The PDK used here is ASAP7 with modified .lib files: the timing, capacitance and power values were changed, while the .lef, .gds and wire RC files are unchanged. All results below are for the modified .lib, and differ from what the original PDK gives.

==> src/rtl/bus_pkg.sv <==
// Shared types and constants for the tile memory arbiter.
package bus_pkg;

    // Index of a bus master (two masters share the data memory)
    typedef logic [0:0] master_idx_t;

    // Arbiter operating mode: normal round-robin or debug-locked
    typedef enum logic [0:0] {
        ARB   = 1'b0,
        LOCK1 = 1'b1
    } arb_state_t;

    localparam master_idx_t M_CORE = 1'b0;
    localparam master_idx_t M_DBG  = 1'b1;

endpackage

==> src/rtl/mem_arbiter_rr_arb2.sv <==
// Combinational two-way round-robin grant. On a tie the master that was
// not granted most recently wins; mask_m0 removes the core from contention.
module rr_arb2
    import bus_pkg::*;
(
    input  logic [1:0]  valid,
    input  master_idx_t last_grant,
    input  logic        mask_m0,
    output logic [1:0]  grant
);

    logic [1:0] eligible_s;

    // Pick at most one eligible master, alternating on contention
    always_comb begin
        eligible_s = {valid[1], valid[0] & ~mask_m0};
        grant      = 2'b00;
        case (eligible_s)
            2'b01:   grant = 2'b01;
            2'b10:   grant = 2'b10;
            2'b11: begin
                if (last_grant == M_CORE) begin
                    grant = 2'b10;
                end else begin
                    grant = 2'b01;
                end
            end
            default: grant = 2'b00;
        endcase
    end

endmodule

==> src/rtl/mem_arbiter.sv <==
// Shares the tile's single-ported synchronous-read data memory between the
// core load/store port (m0) and the debug/loader port (m1). Grants are
// combinational; responses return one cycle later to the issuing master.
module mem_arbiter
    import bus_pkg::*;
#(
    parameter int ADDR_WIDTH = 32,
    parameter int DATA_WIDTH = 32
) (
    input  logic                    clk,
    input  logic                    rst,

    input  logic                    m0_req_valid,
    output logic                    m0_req_ready,
    input  logic [ADDR_WIDTH-1:0]   m0_addr,
    input  logic                    m0_we,
    input  logic [DATA_WIDTH-1:0]   m0_wdata,
    input  logic [DATA_WIDTH/8-1:0] m0_wmask,
    output logic                    m0_resp_valid,
    output logic [DATA_WIDTH-1:0]   m0_rdata,

    input  logic                    m1_req_valid,
    output logic                    m1_req_ready,
    input  logic [ADDR_WIDTH-1:0]   m1_addr,
    input  logic                    m1_we,
    input  logic [DATA_WIDTH-1:0]   m1_wdata,
    input  logic [DATA_WIDTH/8-1:0] m1_wmask,
    output logic                    m1_resp_valid,
    output logic [DATA_WIDTH-1:0]   m1_rdata,
    input  logic                    m1_lock,

    output logic                    mem_en,
    output logic                    mem_we,
    output logic [ADDR_WIDTH-1:0]   mem_addr,
    output logic [DATA_WIDTH-1:0]   mem_wdata,
    output logic [DATA_WIDTH/8-1:0] mem_wmask,
    input  logic [DATA_WIDTH-1:0]   mem_rdata,

    output logic                    core_stall
);

    localparam int MASK_WIDTH = DATA_WIDTH / 8;

    arb_state_t  state_r;
    master_idx_t last_grant_r;
    master_idx_t resp_owner_r;
    logic        resp_pend_r;

    logic [1:0]  raw_grant_s;
    logic [1:0]  grant_s;
    logic        mask_m0_s;

    // Core is locked out only while locked and m1 still holds the lock;
    // the cycle the lock drops is arbitrated normally.
    assign mask_m0_s = (state_r == LOCK1) & m1_lock;

    rr_arb2 u_rr_arb2 (
        .valid      ({m1_req_valid, m0_req_valid}),
        .last_grant (last_grant_r),
        .mask_m0    (mask_m0_s),
        .grant      (raw_grant_s)
    );

    // Suppress every grant while reset is held
    always_comb begin
        if (rst) begin
            grant_s = 2'b00;
        end else begin
            grant_s = raw_grant_s;
        end
    end

    assign m0_req_ready = grant_s[0];
    assign m1_req_ready = grant_s[1];
    assign mem_en       = |grant_s;
    assign core_stall   = m0_req_valid & ~grant_s[0];

    // Route the granted master's request fields onto the memory port
    always_comb begin
        mem_we    = 1'b0;
        mem_addr  = {ADDR_WIDTH{1'b0}};
        mem_wdata = {DATA_WIDTH{1'b0}};
        mem_wmask = {MASK_WIDTH{1'b0}};
        case (grant_s)
            2'b01: begin
                mem_we    = m0_we;
                mem_addr  = m0_addr;
                mem_wdata = m0_wdata;
                mem_wmask = m0_we ? m0_wmask : {MASK_WIDTH{1'b0}};
            end
            2'b10: begin
                mem_we    = m1_we;
                mem_addr  = m1_addr;
                mem_wdata = m1_wdata;
                mem_wmask = m1_we ? m1_wmask : {MASK_WIDTH{1'b0}};
            end
            default: begin
                mem_we    = 1'b0;
                mem_addr  = {ADDR_WIDTH{1'b0}};
                mem_wdata = {DATA_WIDTH{1'b0}};
                mem_wmask = {MASK_WIDTH{1'b0}};
            end
        endcase
    end

    // Lock FSM, round-robin history and response bookkeeping
    always_ff @(posedge clk or posedge rst) begin
        if (rst) begin
            state_r      <= ARB;
            last_grant_r <= M_DBG;
            resp_owner_r <= M_CORE;
            resp_pend_r  <= 1'b0;
        end else begin
            case (state_r)
                ARB: begin
                    if (grant_s[1] && m1_lock) begin
                        state_r <= LOCK1;
                    end else begin
                        state_r <= ARB;
                    end
                end
                LOCK1: begin
                    if (!m1_lock) begin
                        state_r <= ARB;
                    end else begin
                        state_r <= LOCK1;
                    end
                end
                default: state_r <= ARB;
            endcase

            if (mem_en) begin
                last_grant_r <= grant_s[1] ? M_DBG : M_CORE;
                resp_owner_r <= grant_s[1] ? M_DBG : M_CORE;
            end else begin
                last_grant_r <= last_grant_r;
                resp_owner_r <= resp_owner_r;
            end
            resp_pend_r <= mem_en;
        end
    end

    assign m0_resp_valid = resp_pend_r & (resp_owner_r == M_CORE);
    assign m1_resp_valid = resp_pend_r & (resp_owner_r == M_DBG);
    assign m0_rdata      = mem_rdata;
    assign m1_rdata      = mem_rdata;

endmodule
==> config.mk <==
export PLATFORM = asap7
export DESIGN_NAME = mem_arbiter
export DESIGN_NICKNAME = d
export VERILOG_FILES = /design/src/rtl/bus_pkg.sv /design/src/rtl/mem_arbiter_rr_arb2.sv /design/src/rtl/mem_arbiter.sv
export SDC_FILE = /design/constraint.sdc
export NUM_CORES = 1
export LEC_CHECK = 0
export BC_NLDM_LIB_FILES = /design/modified/asap7sc7p5t_AO_RVT_FF_nldm_211120.lib /design/modified/asap7sc7p5t_INVBUF_RVT_FF_nldm_220122.lib /design/modified/asap7sc7p5t_OA_RVT_FF_nldm_211120.lib /design/modified/asap7sc7p5t_SIMPLE_RVT_FF_nldm_211120.lib /design/modified/asap7sc7p5t_SEQ_RVT_FF_nldm_220123.lib
export BUFFER_PORTS_ARGS = -buffer_cell BUFx3_ASAP7_75t_R
export CAP_MARGIN = 15
export CORE_MARGIN = 1
export CORE_UTILIZATION = 31
export CORNER = BC
export DETAILED_ROUTE_END_ITERATION = 8
export PLACE_DENSITY = 0.89
export SLEW_MARGIN = 10
export SYNTH_ARGS = -nofsm -noshare
export SYNTH_HDL_FRONTEND = slang
export SYNTH_HIERARCHICAL = 1
export SYNTH_MINIMUM_KEEP_SIZE = 0
export SYNTH_SLANG_ARGS = --single-unit
==> constraint.sdc <==
# times in ps, capacitances in fF
create_clock -name clk -period 195 [get_ports clk]
set_clock_uncertainty 5 [all_clocks]
set_input_delay 0 -clock clk [delete_from_list [all_inputs] [get_ports clk]]
set_output_delay 0 -clock clk [all_outputs]
set_load 5 [all_outputs]
==> asap7_excerpts/config.mk <==
# Some lines of asap7/config.mk
# The design's config.mk overrides what is set with ?=.
export DONT_USE_CELLS          = *x1p*_ASAP7* *xp*_ASAP7*
export DONT_USE_CELLS          += SDF* ICG*
export IO_PLACER_H             ?= M4
export IO_PLACER_V             ?= M5
export PLACE_DENSITY ?= 0.60
export MIN_ROUTING_LAYER       ?= M2
export MIN_CLK_ROUTING_LAYER   ?= M4
export MAX_ROUTING_LAYER       ?= M7
==> asap7_excerpts/tech.lef <==
# Some lines of asap7/lef/asap7_tech_1x_201209.lef
LAYER M2
  TYPE ROUTING ;
  DIRECTION HORIZONTAL ;
  WIDTH 0.018 ;
  PITCH 0.045 0.036 ;
END M2
LAYER M3
  TYPE ROUTING ;
  DIRECTION VERTICAL ;
  PITCH 0.036 ;
  WIDTH 0.018 ;
END M3
LAYER M4
  TYPE ROUTING ;
  DIRECTION HORIZONTAL ;
  PITCH 0.048 ;
  WIDTH 0.024 ;
END M4
LAYER M5
  TYPE ROUTING ;
  DIRECTION VERTICAL ;
  PITCH 0.048 ;
  WIDTH 0.024 ;
END M5
LAYER M6
  TYPE ROUTING ;
  DIRECTION HORIZONTAL ;
  PITCH 0.064 ;
  WIDTH 0.032 ;
END M6
LAYER M7
  TYPE ROUTING ;
  DIRECTION VERTICAL ;
  PITCH 0.064 ;
  WIDTH 0.032 ;
  TYPE ROUTING ;
  DIRECTION VERTICAL ;
END M7
# Some lines of asap7/lef/asap7sc7p5t_28_R_1x_220121a.lef
SITE asap7sc7p5t
  CLASS CORE ;
  SIZE 0.054 BY 0.270 ;
END asap7sc7p5t
==> asap7_excerpts/setRC.tcl <==
# Some lines of asap7/setRC.tcl
# kohm/um and fF/um, for estimates until the routed wires are extracted.
set_layer_rc -layer M2 -resistance 4.62311E-02 -capacitance 1.84542E-01
set_layer_rc -layer M3 -resistance 3.63251E-02 -capacitance 1.53955E-01
set_layer_rc -layer M4 -resistance 2.03083E-02 -capacitance 1.89434E-01
set_layer_rc -layer M5 -resistance 1.93005E-02 -capacitance 1.71593E-01
set_layer_rc -layer M6 -resistance 1.18619E-02 -capacitance 1.76146E-01
set_layer_rc -layer M7 -resistance 1.25311E-02 -capacitance 1.47030E-01
set_wire_rc -signal -resistance 3.23151E-02 -capacitance 1.73323E-01
set_wire_rc -clock -resistance 5.13971E-02 -capacitance 1.44549E-01
==> asap7_excerpts/modified/cells.lib <==
/* modified .lib (not the original values) */
/* Excerpt of the modified library that the flow read. Cells: for some kinds of gate, the type with
   the most total area after synthesis (run 1). It also covers part of the worst setup path after
   layout (run 1). Delay tables are given for some arcs of that path, cut to the rows and columns
   near its slews and loads. Of an arc's conditions, only those that set its delay on the path are
   kept. The other tables are samples, cut to their first index points. Units and nominal
   conditions, the same in each file, are given once. Everything else is left out. */
/* /design/modified/asap7sc7p5t_AO_RVT_FF_nldm_211120.lib (modified) */
library (asap7sc7p5t_AO_RVT_FF_nldm_211120) {
  delay_model : table_lookup;
  capacitive_load_unit (1,ff);
  leakage_power_unit : "1pW";
  time_unit : "1ps";
  voltage_unit : "1V";
  nom_voltage : 0.77;
  lu_table_template (delay_template_7x7_x1) {
    variable_1 : input_net_transition;
    variable_2 : total_output_net_capacitance;
  }
  power_lut_template (power_template_7x7_x1) {
    variable_1 : input_transition_time;
    variable_2 : total_output_net_capacitance;
  }
  cell (AO32x1_ASAP7_75t_R) {
    area : 0.11664;
    leakage_power () {
      value : 74.5654;
    }
    pin (Y) {
      direction : output;
      function : "(A1 * A2 * A3) + (B1 * B2)";
      timing () {
        related_pin : "A3";
        timing_sense : positive_unate;
        timing_type : combinational;
        when : "(A1 * A2 * B1 * !B2)";
        cell_fall (delay_template_7x7_x1) {
          index_1 ("20, 40");
          index_2 ("0.72, 1.44, 2.88");
          values ( \
            "19.8084, 21.7401, 24.9506", \
            "23.0671, 25.0094, 28.2773" \
          );
        }
      }
      internal_power () {
        related_pin : "B2";
        when : "(!A1 * !A2 * !A3 * B1)";
        rise_power (power_template_7x7_x1) {
          index_1 ("5, 10");
          index_2 ("0.72, 1.44");
          values ( \
            "0.135332, 0.140255", \
            "0.131481, 0.13606" \
          );
        }
      }
    }
    pin (A1) {
      direction : input;
      capacitance : 0.483662;
    }
    pin (A2) {
      direction : input;
      capacitance : 0.408671;
    }
    pin (A3) {
      direction : input;
      capacitance : 0.45018;
    }
    pin (B1) {
      direction : input;
      capacitance : 0.422741;
    }
    pin (B2) {
      direction : input;
      capacitance : 0.385487;
    }
  }
}
/* /design/modified/asap7sc7p5t_INVBUF_RVT_FF_nldm_220122.lib (modified) */
library (asap7sc7p5t_INVBUF_RVT_FF_nldm_211120) {
  lu_table_template (delay_template_7x7_x1) {
    variable_1 : input_net_transition;
    variable_2 : total_output_net_capacitance;
  }
  power_lut_template (power_template_7x7_x1) {
    variable_1 : input_transition_time;
    variable_2 : total_output_net_capacitance;
  }
  cell (BUFx12f_ASAP7_75t_R) {
    area : 0.26244;
    pin (Y) {
      direction : output;
      function : "A";
      timing () {
        related_pin : "A";
        timing_sense : positive_unate;
        timing_type : combinational;
        cell_fall (delay_template_7x7_x1) {
          index_1 ("10, 20, 40");
          index_2 ("5.76, 11.52, 23.04");
          values ( \
            "15.933, 17.9434, 21.3207", \
            "19.3944, 21.4204, 24.8176", \
            "24.4079, 26.5377, 30.0474" \
          );
        }
      }
    }
    pin (A) {
      direction : input;
      capacitance : 2.21149;
    }
  }
  cell (BUFx2_ASAP7_75t_R) {
    area : 0.0729;
    leakage_power () {
      value : 56.5361;
    }
    pin (Y) {
      direction : output;
      function : "A";
      internal_power () {
        related_pin : "A";
        rise_power (power_template_7x7_x1) {
          index_1 ("5, 10, 20");
          index_2 ("1.44, 2.88");
          values ( \
            "0.229813, 0.240301", \
            "0.222934, 0.232066", \
            "0.217094, 0.223474" \
          );
        }
      }
    }
    pin (A) {
      direction : input;
      capacitance : 0.490486;
    }
  }
  cell (INVx1_ASAP7_75t_R) {
    area : 0.04374;
    leakage_power () {
      value : 19.2436;
    }
    pin (Y) {
      direction : output;
      function : "!A";
    }
    pin (A) {
      direction : input;
      capacitance : 0.471764;
    }
  }
  cell (INVx4_ASAP7_75t_R) {
    area : 0.08748;
    pin (Y) {
      direction : output;
      function : "!A";
      timing () {
        related_pin : "A";
        timing_sense : negative_unate;
        timing_type : combinational;
        cell_fall (delay_template_7x7_x1) {
          index_1 ("20, 40");
          index_2 ("2.88, 5.76, 11.52");
          values ( \
            "7.4153, 10.3422, 14.8511", \
            "9.2783, 13.2322, 19.2496" \
          );
        }
      }
    }
    pin (A) {
      direction : input;
      capacitance : 1.78938;
    }
  }
}
/* /design/modified/asap7sc7p5t_OA_RVT_FF_nldm_211120.lib (modified) */
library (asap7sc7p5t_OA_RVT_FF_nldm_211120) {
  lu_table_template (delay_template_7x7_x1) {
    variable_1 : input_net_transition;
    variable_2 : total_output_net_capacitance;
  }
  cell (OA31x2_ASAP7_75t_R) {
    area : 0.2187;
    pin (Y) {
      direction : output;
      function : "(A1 * B1) + (A2 * B1) + (A3 * B1)";
      timing () {
        related_pin : "A2";
        timing_sense : positive_unate;
        timing_type : combinational;
        cell_fall (delay_template_7x7_x1) {
          index_1 ("5, 10");
          index_2 ("1.44, 2.88, 5.76, 11.52");
          values ( \
            "21.1416, 24.305, 29.5237, 38.64", \
            "22.5486, 25.7007, 30.9291, 40.0455" \
          );
        }
      }
    }
    pin (A1) {
      direction : input;
      capacitance : 0.703338;
    }
    pin (A2) {
      direction : input;
      capacitance : 0.70644;
    }
    pin (A3) {
      direction : input;
      capacitance : 0.834257;
    }
    pin (B1) {
      direction : input;
      capacitance : 0.400438;
    }
  }
  cell (OAI21x1_ASAP7_75t_R) {
    area : 0.11664;
    leakage_power () {
      value : 84.2486;
    }
    pin (Y) {
      direction : output;
      function : "(!A1 * !A2) + (!B)";
    }
    pin (A1) {
      direction : input;
      capacitance : 0.892231;
    }
    pin (A2) {
      direction : input;
      capacitance : 0.776822;
    }
    pin (B) {
      direction : input;
      capacitance : 0.992801;
    }
  }
}
/* /design/modified/asap7sc7p5t_SIMPLE_RVT_FF_nldm_211120.lib (modified) */
library (asap7sc7p5t_SIMPLE_RVT_FF_nldm_250407) {
  lu_table_template (delay_template_7x7) {
    variable_1 : input_net_transition;
    variable_2 : total_output_net_capacitance;
  }
  cell (AND2x2_ASAP7_75t_R) {
    area : 0.08748;
    cell_leakage_power : 117.892;
    leakage_power () {
      value : 117.892;
    }
    pin (Y) {
      direction : output;
      function : "(A * B)";
      timing () {
        related_pin : "B";
        timing_sense : positive_unate;
        timing_type : combinational;
        cell_fall (delay_template_7x7) {
          index_1 ("5, 10");
          index_2 ("1.44, 2.88");
          values ( \
            "13.3722, 15.5257", \
            "14.9486, 17.1023" \
          );
        }
      }
    }
    pin (A) {
      direction : input;
      capacitance : 0.559872;
    }
    pin (B) {
      direction : input;
      capacitance : 0.571241;
    }
  }
  cell (NAND2x2_ASAP7_75t_R) {
    area : 0.1458;
    cell_leakage_power : 86.1677;
    leakage_power () {
      value : 86.1677;
    }
    pin (Y) {
      direction : output;
      function : "(!A) + (!B)";
      timing () {
        related_pin : "A";
        timing_sense : negative_unate;
        timing_type : combinational;
        cell_rise (delay_template_7x7) {
          index_1 ("5, 10, 20");
          index_2 ("1.44, 2.88");
          values ( \
            "11.0142, 13.8994", \
            "13.3685, 16.2713", \
            "17.482, 20.9565" \
          );
        }
      }
    }
    pin (A) {
      direction : input;
      capacitance : 1.55333;
    }
    pin (B) {
      direction : input;
      capacitance : 1.6441;
    }
  }
  cell (NOR2x1_ASAP7_75t_R) {
    area : 0.08748;
    cell_leakage_power : 27.5237;
    leakage_power () {
      value : 27.5237;
    }
    pin (Y) {
      direction : output;
      function : "(!A * !B)";
      timing () {
        related_pin : "A";
        timing_sense : negative_unate;
        timing_type : combinational;
        cell_rise (delay_template_7x7) {
          index_1 ("5, 10, 20");
          index_2 ("0.72, 1.44");
          values ( \
            "7.89409, 10.0919", \
            "9.31204, 11.58", \
            "11.1388, 13.8429" \
          );
        }
      }
    }
    pin (A) {
      direction : input;
      capacitance : 0.795291;
    }
    pin (B) {
      direction : input;
      capacitance : 0.806059;
    }
  }
  cell (OR2x2_ASAP7_75t_R) {
    area : 0.08748;
    cell_leakage_power : 66.2154;
    leakage_power () {
      value : 66.2154;
    }
    pin (Y) {
      direction : output;
      function : "(A) + (B)";
      timing () {
        related_pin : "A";
        timing_sense : positive_unate;
        timing_type : combinational;
        cell_rise (delay_template_7x7) {
          index_1 ("5, 10, 20");
          index_2 ("1.44, 2.88");
          values ( \
            "16.2834, 18.9685", \
            "18.0626, 20.7407", \
            "21.4159, 24.0939" \
          );
        }
      }
    }
    pin (A) {
      direction : input;
      capacitance : 0.488001;
    }
    pin (B) {
      direction : input;
      capacitance : 0.486236;
    }
  }
  cell (TIEHIx1_ASAP7_75t_R) {
    area : 0.04374;
    cell_leakage_power : 0.700525;
    leakage_power () {
      value : 0.700525;
    }
    pin (H) {
      direction : output;
      function : "1";
    }
  }
}
/* /design/modified/asap7sc7p5t_SEQ_RVT_FF_nldm_220123.lib (modified) */
library (asap7sc7p5t_SEQ_RVT_FF_nldm_220123) {
  lu_table_template (delay_template_7x7) {
    variable_1 : input_net_transition;
    variable_2 : total_output_net_capacitance;
  }
  power_lut_template (passive_power_template_7x1) {
    variable_1 : input_transition_time;
  }
  cell (DFFASRHQNx1_ASAP7_75t_R) {
    area : 0.37908;
    leakage_power () {
      value : 194.484;
    }
    pin (QN) {
      direction : output;
      function : "IQN";
      timing () {
        related_pin : "CLK";
        timing_sense : non_unate;
        timing_type : rising_edge;
        cell_rise (delay_template_7x7) {
          index_1 ("5, 10");
          index_2 ("0.72, 1.44");
          values ( \
            "41.7466, 45.7377", \
            "43.4587, 47.4611" \
          );
        }
      }
    }
    pin (CLK) {
      direction : input;
      capacitance : 0.352206;
      internal_power () {
        when : "(!D * !RESETN * !SETN * !QN)";
        rise_power (passive_power_template_7x1) {
          index_1 ("5, 10");
          values ( \
            "0.30774, 0.303287" \
          );
        }
      }
    }
    pin (D) {
      direction : input;
      capacitance : 0.4364;
    }
    pin (RESETN) {
      direction : input;
      capacitance : 0.562036;
    }
    pin (SETN) {
      direction : input;
      capacitance : 0.815122;
    }
    ff (IQN,IQNN) {
      clear : "!SETN";
      clocked_on : "CLK";
      next_state : "!D";
      preset : "!RESETN";
    }
  }
}
The following results are with the modified .lib, not the original.
[After elaboration in Yosys (flattened, before gate mapping)]
Cells that the tools add are included.
W data, S select, Z words.
Storage, ports and cells
  word-level logic and storage cells: 33
  output and inout port bits: 139
  register bits after elaboration: 4
  bits of input ports: 175
Operators by class
  muxes and demuxes: 13
  bitwise operators: 9
  reduce and logical (&&, ||, !) cells: 2
  equal/unequal tests: 5
Operator list (count)
  $pmux W32 S2: 2
  $mux W4: 2
  $pmux W4 S2: 1
  $eq A2 B2 Y1 const B: 3
  $pmux W2 S3: 1
  $and A1 B1 Y1: 5
  $eq A2 B1 Y1 const B: 2
  $mux W2: 2
  $not A1 Y1: 4
  $pmux W1 S2: 2
  $mux W1: 3
  $reduce_or A2 Y1: 1
  $logic_and A1 B1 Y1: 1

[Logic depth before layout (Yosys ltp)]
Gate-level depths: netlist (run 1).
  depth in word-level cells: 9
  gate-level depth with buffers: 9
  gate-level depth less buffers: 6

[Cells and area by module]
Netlist (run 1), hierarchy kept.
Modules (own cells, without submodules)
  mem_arbiter: seq. area each 1.516 sq um, cells each 243, times used 1, area an instance 24.174 sq um
  rr_arb2: seq. area each 0.000 sq um, cells each 4, times used 1, area an instance 0.496 sq um

[Least setup slack after synthesis (run 1)]
No wires, ideal clock.
  kind: reg-to-output
  start: reg state_r
  end: out mem_addr[25]
  required time: 190.0 ps
  buffers on the path: 3
  data arrival time: 190.0 ps
  stages on the path, launching flop included: 10
  path slack: 0.0 ps
  path through: DFFASRHQNx1 INVx1 AND2x2 OA31x2 INVx1 AND3x4 BUFx6f BUFx4f AO32x1 BUFx2
Between the ends
  longest elaborated chain between the ends: 8
  elaborated cells between the ends (all ways): 11
  those cells by class: eq/ne (5); mux (3); bitwise (3)
RTL lines
  start: declaration: line mem_arbiter.sv:44  | arb_state_t state_r;
  start signal: assignment: line mem_arbiter.sv:109  | state_r <= ARB;
  start signal: assignment: line mem_arbiter.sv:117  | state_r <= LOCK1;
  start signal: assignment: line mem_arbiter.sv:119  | state_r <= ARB;
  $and A1 B1 Y1 (*): line mem_arbiter.sv:55  | assign mask_m0_s = (state_r == LOCK1) & m1_lock;
  named net mask_m0_s: line mem_arbiter.sv:51  | logic mask_m0_s;
  $not A1 Y1 (*): line mem_arbiter_rr_arb2.sv:16  | eligible_s = {valid[1], valid[0] & ~mask_m0};
  $and A1 B1 Y1 (*): line mem_arbiter_rr_arb2.sv:16
  $eq A2 B2 Y1 or $eq A2 B1 Y1 (tied branches): line mem_arbiter_rr_arb2.sv:18  | case (eligible_s)
  $pmux W2 S3 (*): line mem_arbiter_rr_arb2.sv:18
  named net raw_grant_s[1]: line mem_arbiter.sv:49  | logic [1:0] raw_grant_s;
  $mux W2 (*): line mem_arbiter.sv:66  | if (rst) begin
  $eq A2 B2 Y1 or $eq A2 B1 Y1 (tied branches): line mem_arbiter.sv:84  | case (grant_s)
  $pmux W32 S2 (*): line mem_arbiter.sv:84
  end: declaration: line mem_arbiter.sv:34  | output logic [ADDR_WIDTH-1:0] mem_addr,
Mark *: on every way through the listed nets, which the timed path passes. The rest lies on a longest branch.

[Final worst setup path (run 1)]
  start: reg state_r
  end: out mem_addr[2]
Same word-level chain as after synthesis.

[The excerpt's cells in the synthesized netlist (run 1)]
Cells by type
  BUFx2: count 124, total area 9.040 sq um
  AO32x1: count 65, total area 7.582 sq um
  DFFASRHQNx1: count 4, total area 1.516 sq um
  AND2x2: count 3, total area 0.262 sq um
  INVx1: count 6, total area 0.262 sq um
  OAI21x1: count 2, total area 0.233 sq um
  OA31x2: count 1, total area 0.219 sq um
  INVx4: count 2, total area 0.175 sq um
  NAND2x2: count 1, total area 0.146 sq um
  NOR2x1: count 1, total area 0.087 sq um
  OR2x2: count 1, total area 0.087 sq um
  TIEHIx1: count 1, total area 0.044 sq um
  other types (9): count 36, total area 5.016 sq um
  total: count 247, total area 24.669 sq um

[Cell delays on the worst setup path of the routed design (run 1)]
With extracted wires. A load is pins plus wire; the timer also models wire resistance, so a delay can differ from the table's value at that load.
Launch
  kind: reg-to-output
  launch clock arrival: 28.0 ps
Arcs
  DFFASRHQNx1: timing arc CLK to QN, edge in and out rise to rise, input wire delay 0.0 ps, slew at the input 7.1 ps, fanout 1, load 0.52 fF, cell delay 41.3 ps, arrival at the output 69.3 ps
  INVx1: timing arc A to Y, edge in and out rise to fall, input wire delay 0.0 ps, slew at the input 13.2 ps, fanout 2, load 1.23 fF, cell delay 8.3 ps, arrival at the output 77.6 ps
  AND2x2: timing arc B to Y, edge in and out fall to fall, input wire delay 0.1 ps, slew at the input 9.9 ps, fanout 2, load 1.44 fF, cell delay 14.9 ps, arrival at the output 92.6 ps
  OA31x2: timing arc A2 to Y, edge in and out fall to fall, input wire delay 0.1 ps, slew at the input 7.0 ps, fanout 3, load 3.25 fF, cell delay 25.4 ps, arrival at the output 118.1 ps
  NAND2x2: timing arc A to Y, edge in and out fall to rise, input wire delay 0.2 ps, slew at the input 18.1 ps, fanout 2, load 2.46 fF, cell delay 19.0 ps, arrival at the output 137.4 ps
  INVx4: timing arc A to Y, edge in and out rise to fall, input wire delay 0.2 ps, slew at the input 20.9 ps, fanout 4, load 6.68 fF, cell delay 10.9 ps, arrival at the output 148.5 ps
  BUFx12f: timing arc A to Y, edge in and out fall to fall, input wire delay 0.5 ps, slew at the input 14.6 ps, fanout 28, load 16.70 fF, cell delay 18.0 ps, arrival at the output 167.1 ps
  AO32x1: timing arc A3 to Y, edge in and out fall to fall, input wire delay 9.1 ps, slew at the input 31.6 ps, fanout 1, load 1.32 fF, cell delay 23.3 ps, arrival at the output 199.4 ps
  BUFx6f: timing arc A to Y, edge in and out fall to fall, input wire delay 0.1 ps, slew at the input 9.2 ps, fanout 1, load 5.41 fF, cell delay 16.4 ps, arrival at the output 215.9 ps
End of the path
  data arrival time: 216.6 ps
  required time: 190.0 ps
  path slack: -26.6 ps

The following results are with the modified .lib, not the original.
==> flow_metrics.tcl, run 1 <==
set metrics [dict create \
    hold_viol_final 0 \
    m4_length_um 187 \
    tightest_slew_ps 41.6 \
    fin_setup_tns_ps -1521 \
    dr.pass1.iters 4 \
    place_area_um2 33.8 \
    placedCellCount 388 \
    start_util_pct 32.2 \
    final.min_clock_period_ps 222 \
    rsz0062_at_grt "yes" \
    required_ps 190 \
    grt_max_degree 35 \
    wl_m2_um 340 \
    clockBufferDepth 2 \
    switching_share_pct 44.3 \
    max_freq_mhz 4510 \
    drc_errors 0 \
    top_usage_layer "M2" \
    synth_compound_area_share_pct 36.5 \
    status "finished with violations" \
    cts_buffers 3 \
    setup_viol 71 \
    yosys.area.top_type "BUFx2" \
    power_frac_comb_pct 88.4 \
    avgViaCountPerCell 7.09 \
    clkLatencyLatePin_ps 28 \
    cp_max_fo 28 \
    clk_pin_slew_ps 7 \
    p_leak_nw 23.4 \
    netlist_top_cells_area "BUFx2 (37%), AO32x1 (31%), BUFx6f (14%)" \
    async_flop_share_pct 100 \
    power_density_nw_per_um2 12500 \
    place_hpwl_um 740 \
    hold_class "in -> reg" \
    routabilityCongestion 0.570 \
    grt_use_m4_pct 6.61 \
    synth.most_common_cell "BUFx2" \
    period_share_pct 114 \
    crit_type "reg -> out" \
    totalWireLength_mm 1.13 \
    drt-initial-drc-count 88 \
    synthSimpleGateAreaFrac_pct 3.55 \
    nets 555 \
    slew_headroom_pct 87.0 \
    synth_fa_ha_area_share_pct 0 \
    clockPowerShare_pct 5.6 \
    core-area_um2 76.5 \
    drive_above_1_share_pct 78.3 \
    final_area_um2 42.9 \
    ys.flop_type "DFFASRHQNx1" \
    violations "negative setup slack" \
    yosysUniqueCellTypes 21 \
    synth_area_um2 24.7 \
    nFillCells 354 \
    grtUsagem2_pct 19.3 \
    internal_power_mw 0.298 \
    io_buffers 217 \
    grt_overflow 0 \
    htreeDepth 1 \
    ys_warn_count 33 \
    num_vias 3133 \
    setup_ws_ps -26.6 \
    die_area_um2 119 \
    clock_sinks 4 \
    synthTopCellsByCount "BUFx2 (124), AO32x1 (65), BUFx6f (24)" \
    grt.total_usage_pct 10.2 \
    stdcell_count 442 \
    grt_pass1_wl_mm 1.58 \
    finalPower_mw 0.535 \
    area_growth_pct 73.8 \
    syn_avg_cell_area_um2 0.0999 \
    antennaDiodeCount 0 \
    synth-xor-area-share_pct 0 \
    cts_tree "built" \
    seq_area_frac_synth_pct 6.15 \
    cts_root_buffer "BUFx2" \
    ys_ff_latch 4 \
    critPathLaunchType "flip-flop" \
    synth_comb_area_leader "buffers and inverters" \
    pin_count 314 \
    p_switching_mw 0.237 \
    routedWlPerCell_um 2.56 \
    pre_cts_ws_ps -2.69 \
    synthCells 247 \
    first_global_vias 3122 \
    grtUsagem3_pct 17.9 \
    synth_top_area_share_pct 36.6 \
    final_max_slew_viol_count 0 \
    critPathArrivalTime_ps 217 \
    die_width_um 10.9 \
    final_antenna_net_count 0 \
    seq_power_share_pct 6.1 \
    ir_worst_vdd_uv 2120 \
    cp-end-kind "output pin" \
    cap_violations 0 \
    m3_wirelength_um 479 \
    dieHeight_um 10.9 \
    num_rows 32 \
]
==> per-layer routing <==
metal,share of wire [%],vias to the layer above
M6,0,0
M4,17,166
M7,0,-
M5,11,0
M2,30,1452
M1,-,1072
M3,42,443
==> sequential cells by signal, summed over array words and instances, names as in the netlist <==
signal and count:
last_grant_r 1, resp_owner_r 1, resp_pend_r 1, state_r 1
==> layout by cell type (no fill, tap or decap), drive strengths merged <==
cell / synthesis / layout
OAI21: 2 / 2
INV: 9 / 9
AOI211: 1 / 1
TIEHI: 1 / 4
AO33: 4 / 4
OA31: 1 / 1
OA21: 2 / 2
BUF: 150 / 272
NOR2: 1 / 1
AO32: 65 / 65
NAND2: 1 / 1
AND2: 3 / 3
DFFASRHQN: 4 / 4
AND3: 2 / 8
OR2: 1 / 1
==> cell type report <==
class / instances / area (um2) / area share (%)
Clock buffer: 3 / 0.219 / 0.510
Inverter: 9 / 0.525 / 1.22
Multi-Input combinational cell: 89 / 10.8 / 25.2
Sequential cell: 4 / 1.52 / 3.54
Tap cell: 64 / 1.87 / 4.35
Tie cell: 4 / 0.175 / 0.408
Timing Repair Buffer: 269 / 27.8 / 64.8
==> power by group through the flow <==
stage	logic, mW	clock network (mW)	registers, mW
finish	0.473	0.0299	0.0324
global route	0.485	0.0312	0.0326
CTS	0.449	0.0301	0.0324
detailed placement	0.329	0	0.0326
global placement	0.325	0	0.0325
floorplan	0.303	0	0.0324
==> cell families after synthesis <==
group | count (synthesis)
AOI/OAI and AO/OA | 75
buffers and inverters | 159
DFF | 4
other | 1
and+or+nand+nor | 8
==> worst max-delay path, stage by stage, from the launching register on <==
cell         delay [ps]
DFFASRHQNx1          41
INVx1                 8
AND2x2               15
OA31x2               25
NAND2x2              19
INVx4                11
BUFx12f              18
AO32x1               23
BUFx6f               16
==> worst paths after layout <==
check	start	end	slack, ps	cells past startpoint
setup / recovery	state_r$_DFF_PP0_	mem_addr[2]	-27	8
hold / removal	m1_lock	state_r$_DFF_PP0_	8	4
setup reg to reg	state_r$_DFF_PP0_	resp_pend_r$_DFF_PP0_	14	7
hold reg to reg	resp_owner_r$_DFFE_PP0P_	resp_owner_r$_DFFE_PP0P_	40	1
max in group asynchronous	rst	last_grant_r$_DFFE_PP1P_	142	5
min in group asynchronous	rst	state_r$_DFF_PP0_	17	5
==> per-stage QoR <==
step | hold slack (ps) | utilization, %
final | 8.39 | 56.0
after global routing | 8.31 | 56.0
after CTS | 8.05 | 53.9
after detailed placement | -4.85 | 44.1
after global placement | -5.05 | 44.1
after floorplan | -21.2 | -
==> what timing repair did <==
item,4_1_cts,5_1_grt
pin swaps,3,6
cloned,3,5
endpoints found under the hold margin,69,0
resized for setup,102,27
hold buffers,37,0
endpoints found under the setup margin,71,72
setup buffers,3,3
No activity file was read; power rests on OpenSTA's default activity.
==> run 2: changes to the inputs <==
--- a/config.mk
+++ b/config.mk
@@ -9,10 +9,11 @@
 export BUFFER_PORTS_ARGS = -buffer_cell BUFx3_ASAP7_75t_R
 export CAP_MARGIN = 15
 export CORE_MARGIN = 1
-export CORE_UTILIZATION = 31
+export CORE_UTILIZATION = 32
 export CORNER = BC
+export CTS_BUF_LIST = BUFx4_ASAP7_75t_R BUFx8_ASAP7_75t_R
 export DETAILED_ROUTE_END_ITERATION = 8
-export PLACE_DENSITY = 0.89
+export PLACE_DENSITY = 0.91
 export SLEW_MARGIN = 10
 export SYNTH_ARGS = -nofsm -noshare
 export SYNTH_HDL_FRONTEND = slang
The following results are with the modified .lib, not the original.
==> flow_metrics.tcl, run 2 (synthesis results as in run 1) <==
set metrics [dict create \
    grt.total_usage_pct 12.2 \
    totalWireLength_mm 1.25 \
    crit_type "reg -> out" \
    nets 561 \
    num_vias 3280 \
    period_share_pct 116 \
    htreeDepth 1 \
    grt_pass1_wl_mm 1.73 \
    slowest_stage "DFFASRHQNx1" \
    setup_ws_ps -30.3 \
    avgViaCountPerCell 7.32 \
    final_antenna_net_count 0 \
    internal_power_mw 0.314 \
    start_util_pct 32.6 \
    critPathLaunchType "flip-flop" \
    cp_slowest_stage_delay_ps 42 \
    crit_chain "INVx1, AND2x2, OA31x2, NAND2x2, BUFx6f, INVx8, AO32x1, BUFx6f" \
    tightest_slew_ps 42.3 \
    antennaDiodeCount 0 \
    area_growth_pct 75.3 \
    clock_sinks 4 \
    rsz0062_at_grt "yes" \
    drive_above_1_share_pct 78.9 \
    slew_headroom_pct 86.8 \
    cp-end-kind "output pin" \
    max_freq_mhz 4440 \
    final_max_slew_viol_count 0 \
    drt-initial-drc-count 72 \
    power_frac_comb_pct 85.8 \
    cts_tree "built" \
    clk_pin_slew_ps 8 \
    clkLatencyLatePin_ps 37 \
    hold_slack_ps 5.33 \
    hold_class "in -> async" \
    fin_setup_tns_ps -2025 \
    clockPowerShare_pct 8.4 \
    cts_buffers 3 \
    cap_violations 0 \
    routabilityCongestion 0.583 \
    grt_overflow 0 \
    routedWlPerCell_um 2.78 \
    cts_root_buffer "BUFx4" \
    die_area_um2 116 \
    final_cell_mix "BUFx3 (155), BUFx6f (69), AO32x1 (65)" \
    pin_count 314 \
    io_buffers 217 \
    dr.pass1.iters 4 \
    dieHeight_um 10.8 \
    violations "negative setup slack" \
    p_switching_mw 0.245 \
    die_width_um 10.8 \
    drc_errors 0 \
    first_global_vias 3383 \
    status "finished with violations" \
    num_rows 32 \
    p_leak_nw 23.4 \
    setup_viol 73 \
    power_density_nw_per_um2 12900 \
    required_ps 190 \
    timing.critical_path.mode_cell "BUFx6f" \
    hold_viol_final 0 \
    core-area_um2 75.6 \
    cp_max_fo 17 \
    final.min_clock_period_ps 225 \
    critPathArrivalTime_ps 220 \
    seq_power_share_pct 5.8 \
    place_hpwl_um 738 \
    postLayoutCoreUtil_pct 57.2 \
    grt_max_degree 33 \
    final_common_cell "BUFx3" \
    switching_share_pct 43.8 \
    clockBufferDepth 2 \
    ir_worst_vdd_uv 2340 \
]
run 2: cell types whose count changed in the layout (fill, tap and decap cells not counted), sizes merged:
cell  before  now
BUF      272  273
INV        9   14
run 2: cell type report:
class                           count  area (um2)
Clock buffer                        3       0.306
Timing Repair inverter              5       0.539
Timing Repair Buffer              270        27.4
Multi-Input combinational cell     89        10.8
Tap cell                           64        1.87
Inverter                            9       0.627
Sequential cell                     4        1.52
Tie cell                            4       0.175
Fill cell                         339        32.3
run 2: critical path, delay by kind of cell, from the launching register on:
family          cells  cell delay, ps
buf+inv             4              56
simple gates        2              33
compound gates      2              48
flops               1              42
run 2: final timing paths:
| kind | start | to | slack, ps | depth (start not counted) |
|---|---|---|---|---|
| max | state_r$_DFF_PP0_ | mem_wdata[12] | -30 | 8 |
| min | rst | resp_pend_r$_DFF_PP0_ | 5 | 5 |
| max reg2reg | state_r$_DFF_PP0_ | resp_owner_r$_DFFE_PP0P_ | -0.9 | 8 |
| min reg2reg | resp_owner_r$_DFFE_PP0P_ | resp_owner_r$_DFFE_PP0P_ | 41 | 1 |
| max in group asynchronous | rst | last_grant_r$_DFFE_PP1P_ | 155 | 5 |
| min in group clk | m1_lock | state_r$_DFF_PP0_ | 13 | 5 |
run 2: routing by layer:
layer,vias up,wire length [um],global-route usage (%),share of wire (%)
M1,1084,-,-,-
M2,1553,347,21.6,28
M3,454,545,24.8,44
M4,189,233,7.49,19
M5,0,119,5.85,9.6
M6,0,0,0,0
M7,-,0,0,0
run 2: per-stage QoR:
step,worst slack (ps),area (um2),power [mW],instances
floorplan,2.61,24.9,0.335,250
global placement,0.311,33.4,0.354,385
detailed placement,-3.23,33.4,0.357,385
CTS,-28.0,43.0,0.552,446
global route,-36.9,43.2,0.573,448
finish,-30.3,43.2,0.559,448
run 2: power by group through the flow:
stage,clock network [mW],logic (mW),registers (mW)
2_1_floorplan,0,0.303,0.0324
3_3_place_gp,0,0.322,0.0325
3_5_place_dp,0,0.325,0.0327
4_1_cts,0.0468,0.473,0.0323
5_1_grt,0.0495,0.491,0.0327
6_report,0.0467,0.479,0.0324
run 2: timing repair:
item | CTS | global route
pin swaps | 7 | 10
hold buffers | 38 | 0
setup buffers | 6 | 2
hold endpoints to repair | 71 | 0
resized for setup | 128 | 1
endpoints found under the setup margin | 74 | 75
cloned | 14 | 0
